--- config.mk ---
export PLATFORM = ihp-sg13g2
export DESIGN_NAME = tt_um_dsp_fir_top_flat
export DESIGN_NICKNAME = d
export VERILOG_FILES = /design/src/rtl/tt_um_dsp_fir_top_if.sv /design/src/rtl/tt_um_dsp_fir_top.sv /design/src/flat_wrapper.sv
export SDC_FILE = /design/constraint.sdc
export NUM_CORES = 1
export LEC_CHECK = 0
export BUFFER_PORTS_ARGS = -buffer_cell sg13g2_buf_4
export CORE_MARGIN = 20
export CORE_UTILIZATION = 64
export DETAILED_ROUTE_END_ITERATION = 8
export PLACE_DENSITY_LB_ADDON = 0.25
export SLEW_MARGIN = 20
export SYNTH_ARGS = -nofsm -noshare
export SYNTH_HDL_FRONTEND = slang
export SYNTH_SLANG_ARGS = --single-unit
--- constraint.sdc ---
create_clock -name clk -period 3.84 [get_ports clk]
set_clock_uncertainty 0.15 [all_clocks]
set_input_delay 0.192 -clock clk [delete_from_list [all_inputs] [get_ports clk]]
set_output_delay 0.192 -clock clk [all_outputs]
set_load 0.02 [all_outputs]
--- src/rtl/tt_um_dsp_fir_top_if.sv ---
`default_nettype none
// ============================================================================
// Module   : tt_um_dsp_fir_top_if
// Brief    : Tiny Tapeout pin bundle for the sequential FIR block
// Revision : 1.0  initial release
// ============================================================================
interface tt_um_dsp_fir_top_if;
    logic [7:0] ui_in;
    logic [7:0] uio_in;
    logic [7:0] uo_out;
    logic [7:0] uio_out;
    logic [7:0] uio_oe;

    modport master (
        output ui_in,
        output uio_in,
        input  uo_out,
        input  uio_out,
        input  uio_oe
    );

    modport slave (
        input  ui_in,
        input  uio_in,
        output uo_out,
        output uio_out,
        output uio_oe
    );
endinterface
`default_nettype wire

--- src/rtl/tt_um_dsp_fir_top.sv ---
`default_nettype none
// ============================================================================
// Module   : tt_um_dsp_fir_top
// Brief    : N-tap signed FIR, one shared MAC, runtime-loadable coefficients
// Revision : 1.0  initial release
// ============================================================================
module tt_um_dsp_fir_top #(
    parameter int TAPS        = 4,
    parameter int COEF_W      = 8,
    parameter int OUT_SHIFT   = 0,
    parameter int SYNC_STAGES = 2
) (
    input  logic                 clk,
    input  logic                 rst_n,
    input  logic                 ena,
    tt_um_dsp_fir_top_if.slave   bus
);

    localparam int c_tap_w  = $clog2(TAPS);
    localparam int c_prod_w = 8 + COEF_W;
    localparam int c_acc_w  = 8 + COEF_W + $clog2(TAPS);
    localparam logic [c_tap_w-1:0]        c_last_tap = c_tap_w'(TAPS - 1);
    localparam logic signed [c_acc_w-1:0] c_sat_max  = c_acc_w'(127);
    localparam logic signed [c_acc_w-1:0] c_sat_min  = -c_acc_w'(128);

    typedef enum logic [1:0] {
        S_IDLE = 2'd0,
        S_MAC  = 2'd1,
        S_OUT  = 2'd2
    } state_t;

    state_t r_state;
    state_t w_state_nxt;

    logic [SYNC_STAGES-1:0]      r_sync_stb;
    logic [SYNC_STAGES-1:0]      r_sync_mode;
    logic                        r_stb_d;
    logic signed [7:0]           r_x    [TAPS];
    logic signed [COEF_W-1:0]    r_coef [TAPS];
    logic signed [c_acc_w-1:0]   r_acc;
    logic [c_tap_w-1:0]          r_tap;
    logic [7:0]                  r_uo_out;
    logic                        r_ready;
    logic                        r_overrun;

    logic                        w_stb_s;
    logic                        w_mode_s;
    logic                        w_rise;
    logic                        w_busy;
    logic [2:0]                  w_idx;
    logic signed [7:0]           w_x_sel;
    logic signed [COEF_W-1:0]    w_c_sel;
    logic signed [c_prod_w-1:0]  w_prod;
    logic signed [c_acc_w-1:0]   w_shifted;
    logic [7:0]                  w_sat;
    logic                        w_unused_pins;

    assign w_stb_s  = r_sync_stb[SYNC_STAGES-1];
    assign w_mode_s = r_sync_mode[SYNC_STAGES-1];
    // Edge tracking runs even with ena low, so an edge seen then is lost rather than deferred.
    assign w_rise   = ena & w_stb_s & ~r_stb_d;
    assign w_busy   = (r_state != S_IDLE);
    assign w_idx    = bus.uio_in[4:2];

    assign w_x_sel   = r_x[r_tap];
    assign w_c_sel   = r_coef[r_tap];
    assign w_prod    = w_x_sel * w_c_sel;
    assign w_shifted = r_acc >>> OUT_SHIFT;
    assign w_sat     = (w_shifted > c_sat_max) ? 8'h7F :
                       (w_shifted < c_sat_min) ? 8'h80 : w_shifted[7:0];

    assign bus.uo_out  = r_uo_out;
    assign bus.uio_out = {r_ready, r_overrun, w_busy, 5'b0_0000};
    assign bus.uio_oe  = 8'hE0;

    assign w_unused_pins = &{1'b0, bus.uio_in[7:5]};

    always_ff @(posedge clk or negedge rst_n) begin
        if (!rst_n) begin
            r_state <= S_IDLE;
        end else begin
            r_state <= w_state_nxt;
        end
    end

    always_comb begin
        w_state_nxt = r_state;
        if (ena) begin
            case (r_state)
                S_IDLE:  if (w_rise && !w_mode_s) w_state_nxt = S_MAC;
                S_MAC:   if (r_tap == c_last_tap) w_state_nxt = S_OUT;
                S_OUT:   w_state_nxt = S_IDLE;
                default: w_state_nxt = S_IDLE;
            endcase
        end
    end

    always_ff @(posedge clk or negedge rst_n) begin
        if (!rst_n) begin
            r_sync_stb  <= '0;
            r_sync_mode <= '0;
            r_stb_d     <= 1'b0;
            r_acc       <= '0;
            r_tap       <= '0;
            r_uo_out    <= 8'h00;
            r_ready     <= 1'b0;
            r_overrun   <= 1'b0;
            for (int i = 0; i < TAPS; i++) begin
                r_x[i]    <= '0;
                r_coef[i] <= (i == 0) ? COEF_W'(1) : '0;
            end
        end else begin
            r_sync_stb  <= {r_sync_stb[SYNC_STAGES-2:0],  bus.uio_in[0]};
            r_sync_mode <= {r_sync_mode[SYNC_STAGES-2:0], bus.uio_in[1]};
            r_stb_d     <= w_stb_s;
            if (ena) begin
                if (w_rise && w_busy) begin
                    r_overrun <= 1'b1;
                end
                case (r_state)
                    S_IDLE: begin
                        if (w_rise && w_mode_s) begin
                            // Indices at or above TAPS match no slot and are dropped.
                            for (int k = 0; k < TAPS; k++) begin
                                if (w_idx == 3'(k)) r_coef[k] <= bus.ui_in[COEF_W-1:0];
                            end
                        end else if (w_rise) begin
                            for (int i = TAPS - 1; i > 0; i--) begin
                                r_x[i] <= r_x[i-1];
                            end
                            r_x[0]  <= bus.ui_in;
                            r_acc   <= '0;
                            r_tap   <= '0;
                            r_ready <= 1'b0;
                        end
                    end
                    S_MAC: begin
                        r_acc <= r_acc + c_acc_w'(w_prod);
                        r_tap <= (r_tap == c_last_tap) ? '0 : r_tap + 1'b1;
                    end
                    S_OUT: begin
                        r_uo_out <= w_sat;
                        r_ready  <= 1'b1;
                    end
                    default: ;
                endcase
            end
        end
    end

endmodule
`default_nettype wire
--- src/flat_wrapper.sv ---
// flat-port wrapper written by rule: the top's interface ports become plain ports
module tt_um_dsp_fir_top_flat 
#(
    parameter int TAPS        = 4,
    parameter int COEF_W      = 8,
    parameter int OUT_SHIFT   = 0,
    parameter int SYNC_STAGES = 2
)
  (clk, rst_n, ena, bus_ui_in, bus_uio_in, bus_uo_out, bus_uio_out, bus_uio_oe);
  tt_um_dsp_fir_top_if bus_i ();
  input  logic clk;
  input  logic rst_n;
  input  logic ena;
  input wire logic [$bits(bus_i.ui_in)-1:0] bus_ui_in;
  input wire logic [$bits(bus_i.uio_in)-1:0] bus_uio_in;
  output wire logic [$bits(bus_i.uo_out)-1:0] bus_uo_out;
  output wire logic [$bits(bus_i.uio_out)-1:0] bus_uio_out;
  output wire logic [$bits(bus_i.uio_oe)-1:0] bus_uio_oe;
  assign bus_i.ui_in = bus_ui_in;
  assign bus_i.uio_in = bus_uio_in;
  assign bus_uo_out = bus_i.uo_out;
  assign bus_uio_out = bus_i.uio_out;
  assign bus_uio_oe = bus_i.uio_oe;
  tt_um_dsp_fir_top #(.TAPS(TAPS), .COEF_W(COEF_W), .OUT_SHIFT(OUT_SHIFT), .SYNC_STAGES(SYNC_STAGES)) u_core (.clk(clk), .rst_n(rst_n), .ena(ena), .bus(bus_i));
endmodule
Word level (Yosys, flattened, before mapping)
Index checks and enable logic that the tools add are counted.
{"block": "classes", "n_addsub": 2, "multipliers": 1, "order_cmp": 3, "n_eq_ne": 10, "n_mux": 21, "bitwise_logic": 5, "n_reduce_logical": 19}
{"operator": "two-way mux 8 bit", "n": 6}
{"operator": "two-way mux 18 bit", "n": 2}
{"operator": "case mux 18 bit (2 select lines)", "n": 1}
{"operator": "binary-select mux 8 bit (select 2 bit)", "n": 2}
{"operator": "AND reduction 4 bit", "n": 7}
{"operator": "adder 18 x 16 -> 18 bit", "n": 1}
{"operator": "greater-than comparator 18 x 8 -> 1 bit (second input constant)", "n": 1}
{"operator": "less-than comparator 18 x 8 -> 1 bit (second input constant)", "n": 1}
{"operator": "multiplier 8 x 8 -> 16 bit", "n": 1}
{"operator": "two-way mux 2 bit", "n": 5}
{"operator": "case mux 2 bit (2 select lines)", "n": 2}
{"operator": "== test 3 x 2 -> 1 bit (second input constant)", "n": 2}
{"operator": "!= test 2 x 1 -> 1 bit (second input constant)", "n": 3}
{"operator": "nonzero test 2 bit", "n": 3}
{"operator": "== test 2 bit (second input constant)", "n": 2}
{"operator": "AND reduction 2 bit", "n": 2}
{"operator": "== test 3 x 1 -> 1 bit (second input constant)", "n": 1}
{"operator": "greater-or-equal comparator 3 bit (second input constant)", "n": 1}
{"operator": "logical AND 1 bit", "n": 3}
{"operator": "zero test 3 bit", "n": 1}
{"operator": "inverter 2 -> 3 bit", "n": 1}
{"operator": "AND reduction 3 bit", "n": 1}
{"operator": "adder 2 x 1 -> 2 bit (second input constant)", "n": 1}
{"operator": "AND 1 bit", "n": 2}
{"operator": "7 further kinds", "n": 9}
{"block": "totals", "reg_bits": 101, "inputBits": 19, "out_inout_bits": 24, "elab_cells": 78}

Longest topological paths before layout
Gate-level depths: netlist (run 1).
{"block": "depth", "depth_word": 7, "ltp_mapped": 25, "mapped_depth_nobuf": 18}

Worst setup path before layout (run 1)
No wires, ideal clock.
{"block": "synth_timing", "path_kind": "reg2reg", "start": "reg u_core.r_tap[0]", "end": "reg u_core.r_acc[13]", "setup_time_ps": 128, "arrival_ps": 2947, "required_time_ps": 3562, "path_slack_ps": 615, "stages_incl_launch_ff": 23, "path_buffers": 4, "synth_period_minus_slack_ps": 3225, "cell_sequence": "dfrbpq_1 > buf_16 > buf_16 > mux4_1 > buf_8 > nand2_2 > xnor2_1 > xnor2_1 > xnor2_1 > xnor2_1 > xnor2_1 > a221oi_1 > xnor2_1 > xnor2_1 > and4_1 > nand3_1 > a21o_2 > buf_8 > a21oi_1 > nand3b_1 > nand4_1 > xnor2_1 > o21ai_1"}
{"block": "synth_between", "elab_chain_len": 7, "word_cells_on_any_way": 10, "classes_between": "1 x add/sub; 1 x mul; 7 x mux; 1 x bitwise"}
{"element": "start, declared", "line": "tt_um_dsp_fir_top.sv:41", "rtl": "logic [c_tap_w-1:0] r_tap;"}
{"element": "start signal, assigned", "line": "tt_um_dsp_fir_top.sv:139", "rtl": "r_tap <= (r_tap == c_last_tap) ? '0 : r_tap + 1'b1;"}
{"element": "inverter 2 -> 3 bit (not written as such) (*)", "line": "tt_um_dsp_fir_top.sv:65, tt_um_dsp_fir_top.sv:66"}
{"element": "binary-select mux 8 bit (select 2 bit) (on tied branches)", "line": "tt_um_dsp_fir_top.sv:65, tt_um_dsp_fir_top.sv:66"}
{"element": "two-way mux 8 bit (on tied branches) (2 in series)", "line": "tt_um_dsp_fir_top.sv:65, tt_um_dsp_fir_top.sv:66"}
{"element": "multiplier 8 x 8 -> 16 bit (*)", "line": "tt_um_dsp_fir_top.sv:67", "rtl": "assign w_prod = w_x_sel * w_c_sel;"}
{"element": "adder 18 x 16 -> 18 bit (*)", "line": "tt_um_dsp_fir_top.sv:138", "rtl": "r_acc <= r_acc + c_acc_w'(w_prod);"}
{"element": "case mux 18 bit (2 select lines) (*)", "line": "tt_um_dsp_fir_top.sv:120", "rtl": "case (r_state)"}
{"element": "end signal, assigned", "line": "tt_um_dsp_fir_top.sv:138"}
{"element": "end, declared", "line": "tt_um_dsp_fir_top.sv:40", "rtl": "logic signed [c_acc_w-1:0] r_acc;"}
Every way passes the cells marked *; elsewhere a longest branch is shown, timed or not. The select of a mux whose other input is x is not followed.
A chain may end at the register's enable or synchronous reset.

Final worst setup path (run 1)
Same ends and word-level chain as after synthesis.

==> metrics.cfg, run 1 <==
[layout]
final_cell_mix = 146 x nand2_1, 125 x buf_1, 122 x o21ai_1, 104 x xnor2_1, 100 x dfrbpq_1
drive_above_1_share_pct = 7.00
diodes = 0
syn_to_final_growth_pct = 10.1
nFillCells = 1119
nNetsFinal = 1253
final_common_cell = nand2_1
fin_util_pct = 72.6
final_area_um2 = 17800

[critical_path]
required_ps = 3860
cp_cell_sequence = buf_8 > buf_1 > mux4_1 > buf_8 > nand2_1 > xnor2_1 > xnor2_1 > buf_1 > xnor2_1 > or3_1 > a221oi_1 > xnor2_1 > xnor2_1 > and4_2 > nand3_1 > a21o_2 > a21oi_2 > nand3b_1 > nand4_1 > xnor2_1 > o21ai_1
critPathLaunch = u_core.r_tap[0]
r2r-start = u_core.r_tap[0]
cp-start-kind = flip-flop
critPathSlowestCell = mux4_1
reg2regPathDepth = 21
critPathKind = reg2reg
crit_top_cell = xnor2_1
critical_path_peak_fanout = 8
cp_slowest_stage_delay_ps = 290
cp.arrival_ps = 3730
end_kind = flip-flop

[sta]
setup_slack_ps = 136
hold_violations = 0
period_share_pct = 96.4
worstMarginPinSlew_ps = 505
setup-violations-final = 0
period_minus_slack_ps = 3700
drv_fanout = 1
fmax_ghz = 0.270
slew_headroom_pct = 79.8
rsz0062_at_grt = yes
tns_ps = 0
drv_slew = 0

[route]
dr.pass1.iters = 5
routedWlPerCell_um = 25.2
totalWireLength_um = 31400
vias = 8217
drtIter0Drc = 521
drc = 0
via_per_inst = 6.61
detail-route-antenna-nets = 0

[die]
start_util_pct = 65.9
core_um2 = 24500
taps = 0
io_pins = 43
rows = 41
die-area_um2 = 39600
fp.dieH_um = 199
die_w_um = 199

[worst_hold_path]
hold_path_class = in2reg
hold_start = bus_uio_in[2]
hold_depth = 3

[placed_design]
port_buffers = 26
hpwlAfterDp_um = 22300
placed_area_um2 = 16300
place_ws_ps = 108
gp_congestion = 0.505

[status]
outcome = finished, violations left
violations = fanout limit

[yosys]
ys_seq_area_share_pct = 30.6
syn_area_um2 = 16200
synth_seq_cells = 101
yosys_warnings = 1
synth_flop_cell = dfrbpq_1
synth_cells = 1124
synth_cell_types = 39
avgSynthCellArea_um2 = 14.4

[clock_network]
clock-root-buffer = buf_8
htreeDepth = 4
cts_tree = done
clk_latency_ps = 310
cts_made_buffers = 17
ctsLongestPathBuffers = 2
path_clk_slew_ps = 30
cts_sinks = 101

[grt]
antenna_found_initial = 0
grt_overflow = 0
grt_use_total_pct = 10.3
grt_max_degree = 17
grt_pass1_wl_um = 48500
grt_pass1_vias = 7681

[flow_run]
maxCapViolations = 0

sequential cells by signal, summed over array words and instances, names as in the netlist:
| name | flops |
|---|---|
| u_core.r_x | 32 |
| u_core.r_coef | 32 |
| u_core.r_overrun | 1 |
| u_core.r_ready | 1 |
| u_core.r_sync_mode | 2 |
| u_core.r_acc | 18 |
| u_core.r_state | 2 |
| u_core.r_tap | 2 |
| u_core.r_sync_stb | 2 |
| u_core.bus.uo_out | 8 |
| u_core.r_stb_d | 1 |
cell type report:
cell class	count	area (µm²)	area share [%]
clock buffers	17	749	4.20
inverters	32	176	0.987
clock inverters	11	59.9	0.336
repair buffers	186	1770	9.90
flip-flops and latches	101	4950	27.8
tie cells	13	94.3	0.529
multi-input cells	883	10000	56.3
critical path: cells and delay by family (launching register included):
kind            cells  cell delay (ps)
simple gates        6              930
xor+xnor            6              900
compound gates      4              630
buf+inv             4              480
mux                 1              290
flops               1              190
synth_stat cells (all sizes together), types with 19 or more instances:
| master | number | share of area, % |
|---|---|---|
| nand2 | 153 | 6.9 |
| o21ai | 122 | 6.8 |
| buf | 106 | 6.7 |
| xnor2 | 104 | 9.3 |
| dfrbpq | 101 | 31 |
| nor2 | 67 | 3.0 |
| mux2 | 64 | 7.2 |
| a21oi | 61 | 3.5 |
| xor2 | 43 | 3.9 |
| inv | 32 | 1.1 |
| nand3 | 32 | 1.8 |
| nor3 | 30 | 1.7 |
| nand2b | 27 | 1.5 |
| a21o | 26 | 2.1 |
| a221oi | 21 | 1.9 |
| and2 | 21 | 1.2 |
| nor2b | 21 | 1.2 |
| mux4 | 19 | 4.5 |
metal layers:
metal,GRT usage (%),up-vias,wire length (µm)
Metal1,-,4159,-
Metal2,27.8,3775,17300
Metal3,14.8,283,12400
Metal4,0.136,0,1620
Metal5,0,-,0
kinds of logic (layout without fill, tap and decap cells):
| group | after synthesis | in the layout | share of synthesized area (%) |
|---|---|---|---|
| AO/OA/AOI/OAI | 246 | 246 | 15.3 |
| XOR/XNOR | 147 | 147 | 13.2 |
| buffers and inverters | 138 | 246 | 7.75 |
| flip-flops | 101 | 101 | 30.6 |
| multiplexers | 83 | 83 | 11.6 |
| other | 2 | 13 | 0.0897 |
| AND/OR/NAND/NOR | 407 | 407 | 21.5 |
what timing repair did:
item	4_1_cts	5_1_grt
hold endpoints to repair	48	0
setup buffers	0	49
hold buffers	13	0
gates resized for setup	0	21
setup endpoints to repair	0	5
per-stage QoR:
step           hold WS, ps  instances
2_1_floorplan         33.6       1135
3_3_place_gp          36.1       1153
3_5_place_dp          38.5       1153
4_1_cts               3.71       1194
5_1_grt               17.5       1243
6_report              28.3       1243
worst paths after layout:
check	to	slack, ps
worst max register to register	u_core.r_acc[13]	140
worst min register to register	u_core.r_sync_mode[1]	50
worst min-delay path	u_core.r_coef[7]	30
worst max-delay path	u_core.r_acc[13]	140
min in group asynchronous	u_core.r_sync_stb[0]	330
max in group asynchronous	u_core.r_x[27]	2180
Power of run 1 is not shown: default switching activity piles up to over one toggle a cycle in this logic, so the estimate is an artifact.
==> run 2: changes to the inputs <==
--- a/config.mk
+++ b/config.mk
@@ -5,11 +5,12 @@
 export SDC_FILE = /design/constraint.sdc
 export NUM_CORES = 1
 export LEC_CHECK = 0
-export BUFFER_PORTS_ARGS = -buffer_cell sg13g2_buf_4
 export CORE_MARGIN = 20
-export CORE_UTILIZATION = 64
+export CORE_UTILIZATION = 65
 export DETAILED_ROUTE_END_ITERATION = 8
+export DONT_BUFFER_PORTS = 1
 export PLACE_DENSITY_LB_ADDON = 0.25
+export SKIP_CTS_REPAIR_TIMING = 1
 export SLEW_MARGIN = 20
 export SYNTH_ARGS = -nofsm -noshare
 export SYNTH_HDL_FRONTEND = slang
==> metrics.cfg, run 2 (synthesis gave the netlist of run 1 again) <==
[status]
outcome = finished, violations left
violations = fanout limit

[clock_network]
cts_made_buffers = 17  ; unchanged
ctsLongestPathBuffers = 2  ; unchanged
htreeDepth = 4  ; unchanged
clock-root-buffer = buf_8
clk_latency_ps = 310  ; about the same
path_clk_slew_ps = 30  ; about the same
cts_tree = done
cts_sinks = 101  ; unchanged

[critical_path]
crit_top_cell = a21oi_1
reg2regPathDepth = 20  ; -4.8%
r2r-start = u_core.r_tap[0]
critPathLaunch = u_core.r_tap[0]
critPathSlowestCell = mux4_1
r2r_setup_slack_ps = 210  ; +80 ps
end_kind = flip-flop
cp.arrival_ps = 3660  ; -70 ps
required_ps = 3880  ; +20 ps
critical_path_peak_fanout = 7  ; -1
cp_cell_sequence = buf_4 > mux4_1 > a22oi_1 > or3_1 > nand3_1 > a21oi_1 > o21ai_1 > a21o_1 > a221oi_1 > a21oi_1 > or4_1 > a21oi_2 > a221oi_1 > buf_1 > a21o_2 > a21oi_1 > or4_1 > nand4_1 > xnor2_1 > o21ai_1
worstSetupEndpoint = u_core.r_acc[13]
cp_slowest_stage_delay_ps = 340  ; +50 ps
cp-start-kind = flip-flop
critPathKind = reg2reg
rr_endpoint = u_core.r_acc[13]

[layout]
final_area_um2 = 17500  ; -1.9%
syn_to_final_growth_pct = 8.06
final_cell_mix = 150 x nand2_1, 131 x buf_1, 122 x o21ai_1, 104 x xnor2_1, 99 x dfrbpq_1
nFillCells = 1093  ; -2.3%
diodes = 0  ; unchanged
fin_util_pct = 71.7  ; -0.93 points
multi_input_area_um2 = 10000  ; -0.34%
reg.largest.list = u_core.r_coef (32), u_core.r_x (32), u_core.r_acc (18)
nNetsFinal = 1231  ; -1.8%
drive_above_1_share_pct = 4.01  ; -3.0 points
finalNonFillerCells = 1221  ; -1.8%
seq_area_um2 = 4950  ; about the same
final_common_cell = nand2_1

[grt]
grt_use_total_pct = 9.84  ; -0.45 points
grt_max_degree = 102  ; +85
grt_pass1_vias = 7502  ; -2.3%
grt_overflow = 0  ; unchanged
grt_pass1_wl_um = 46200  ; -4.7%
antenna_found_initial = 0  ; unchanged

[placed_design]
gp_congestion = 0.514  ; +1.9%
placed_area_um2 = 16000  ; -1.8%
port_buffers = 0  ; -100%
dp_cells = 1140  ; -1.1%
hpwlAfterDp_um = 21800  ; -2.3%

[route]
routedWlPerCell_um = 25.4  ; +0.55%
vias = 8162  ; -0.67%
totalWireLength_um = 31000  ; -1.2%
drc = 0  ; unchanged
drtIter0Drc = 549  ; +5.4%
dr.pass1.iters = 4  ; -1
via_per_inst = 6.68  ; +1.1%
detail-route-antenna-nets = 0  ; unchanged

[die]
die_w_um = 198  ; -0.62%
core_um2 = 24400  ; -0.61%
taps = 0  ; unchanged
fp.dieH_um = 198  ; -0.62%
rows = 41  ; unchanged
die-area_um2 = 39100  ; -1.2%
io_pins = 43  ; unchanged
start_util_pct = 66.3  ; +0.40 points

[sta]
period_minus_slack_ps = 3630  ; -78.1 ps
worstMarginPinSlew_ps = 769  ; +264 ps
fmax_ghz = 0.276  ; +2.2%
period_share_pct = 94.4  ; -2.0 points
drv_fanout = 3  ; +2
setup-violations-final = 0  ; unchanged
tns_ps = 0  ; unchanged
drv_slew = 0  ; unchanged
slew_headroom_pct = 69.3  ; -11 points
hold_violations = 0  ; unchanged

[worst_hold_path]
hold_depth = 0  ; -3
hold_path_class = reg2reg

[flow_run]
maxCapViolations = 0  ; unchanged

run 2: changes by cell type in the layout (fill, tap and decap cells not counted), moves of 3 or more:
cell           delta
nand2_2           -4
nand2_1           +4
a21oi_1           +4
buf_4            -25
buf_2             -6
dlygate4sd3_1     +3
a21oi_2           -4
buf_1             +6
run 2: through the flow:
stage	setup WS, ps	hold WS, ps
4_1_cts	111	-258
2_1_floorplan	615	33.6
3_5_place_dp	91.1	39.0
6_report	215	46.5
3_3_place_gp	183	36.9
5_1_grt	-24.3	36.5
run 2: how the worst min path moves through the flow:
stage / slack (ps) / end / startpoint
floorplan: 30 / u_core.r_sync_mode[1] / u_core.r_sync_mode[0]
finish: 50 / u_core.r_sync_mode[1] / u_core.r_sync_mode[0]
CTS: -260 / u_core.r_sync_stb[0] / bus_uio_in[0]
detailed placement: 40 / u_core.r_sync_mode[1] / u_core.r_sync_mode[0]
global route: 40 / u_core.r_coef[31] / bus_uio_in[3]
global placement: 40 / u_core.r_sync_mode[1] / u_core.r_sync_mode[0]
run 2: worst max-delay path: cells and delay by family, from the launching register on:
kind / cells / cell delay [ps]
AO/OA/AOI/OAI: 11 / 1600
XOR/XNOR: 1 / 130
buffers and inverters: 2 / 290
flip-flops: 1 / 270
multiplexers: 1 / 340
AND/OR/NAND/NOR: 5 / 740
run 2: layout make-up:
type,count,share of cell area (%)
clock buffers,17,4.28
clock inverters,11,0.342
inverters,32,1.01
multi-input cells,883,57.2
flip-flops and latches,101,28.3
tie cells,13,0.539
repair buffers,164,8.36
run 2: routing by layer:
layer   vias up  wire length, µm  global-route usage, %  part of all wire (%)
Metal1     4118                -                      -                     -
Metal2     3775            16800                   26.1                    54
Metal3      269            12300                   14.4                    40
Metal4        0             1850                  0.320                   6.0
Metal5        -                0                      0                     0
Power of run 2 is left out for the same reason.
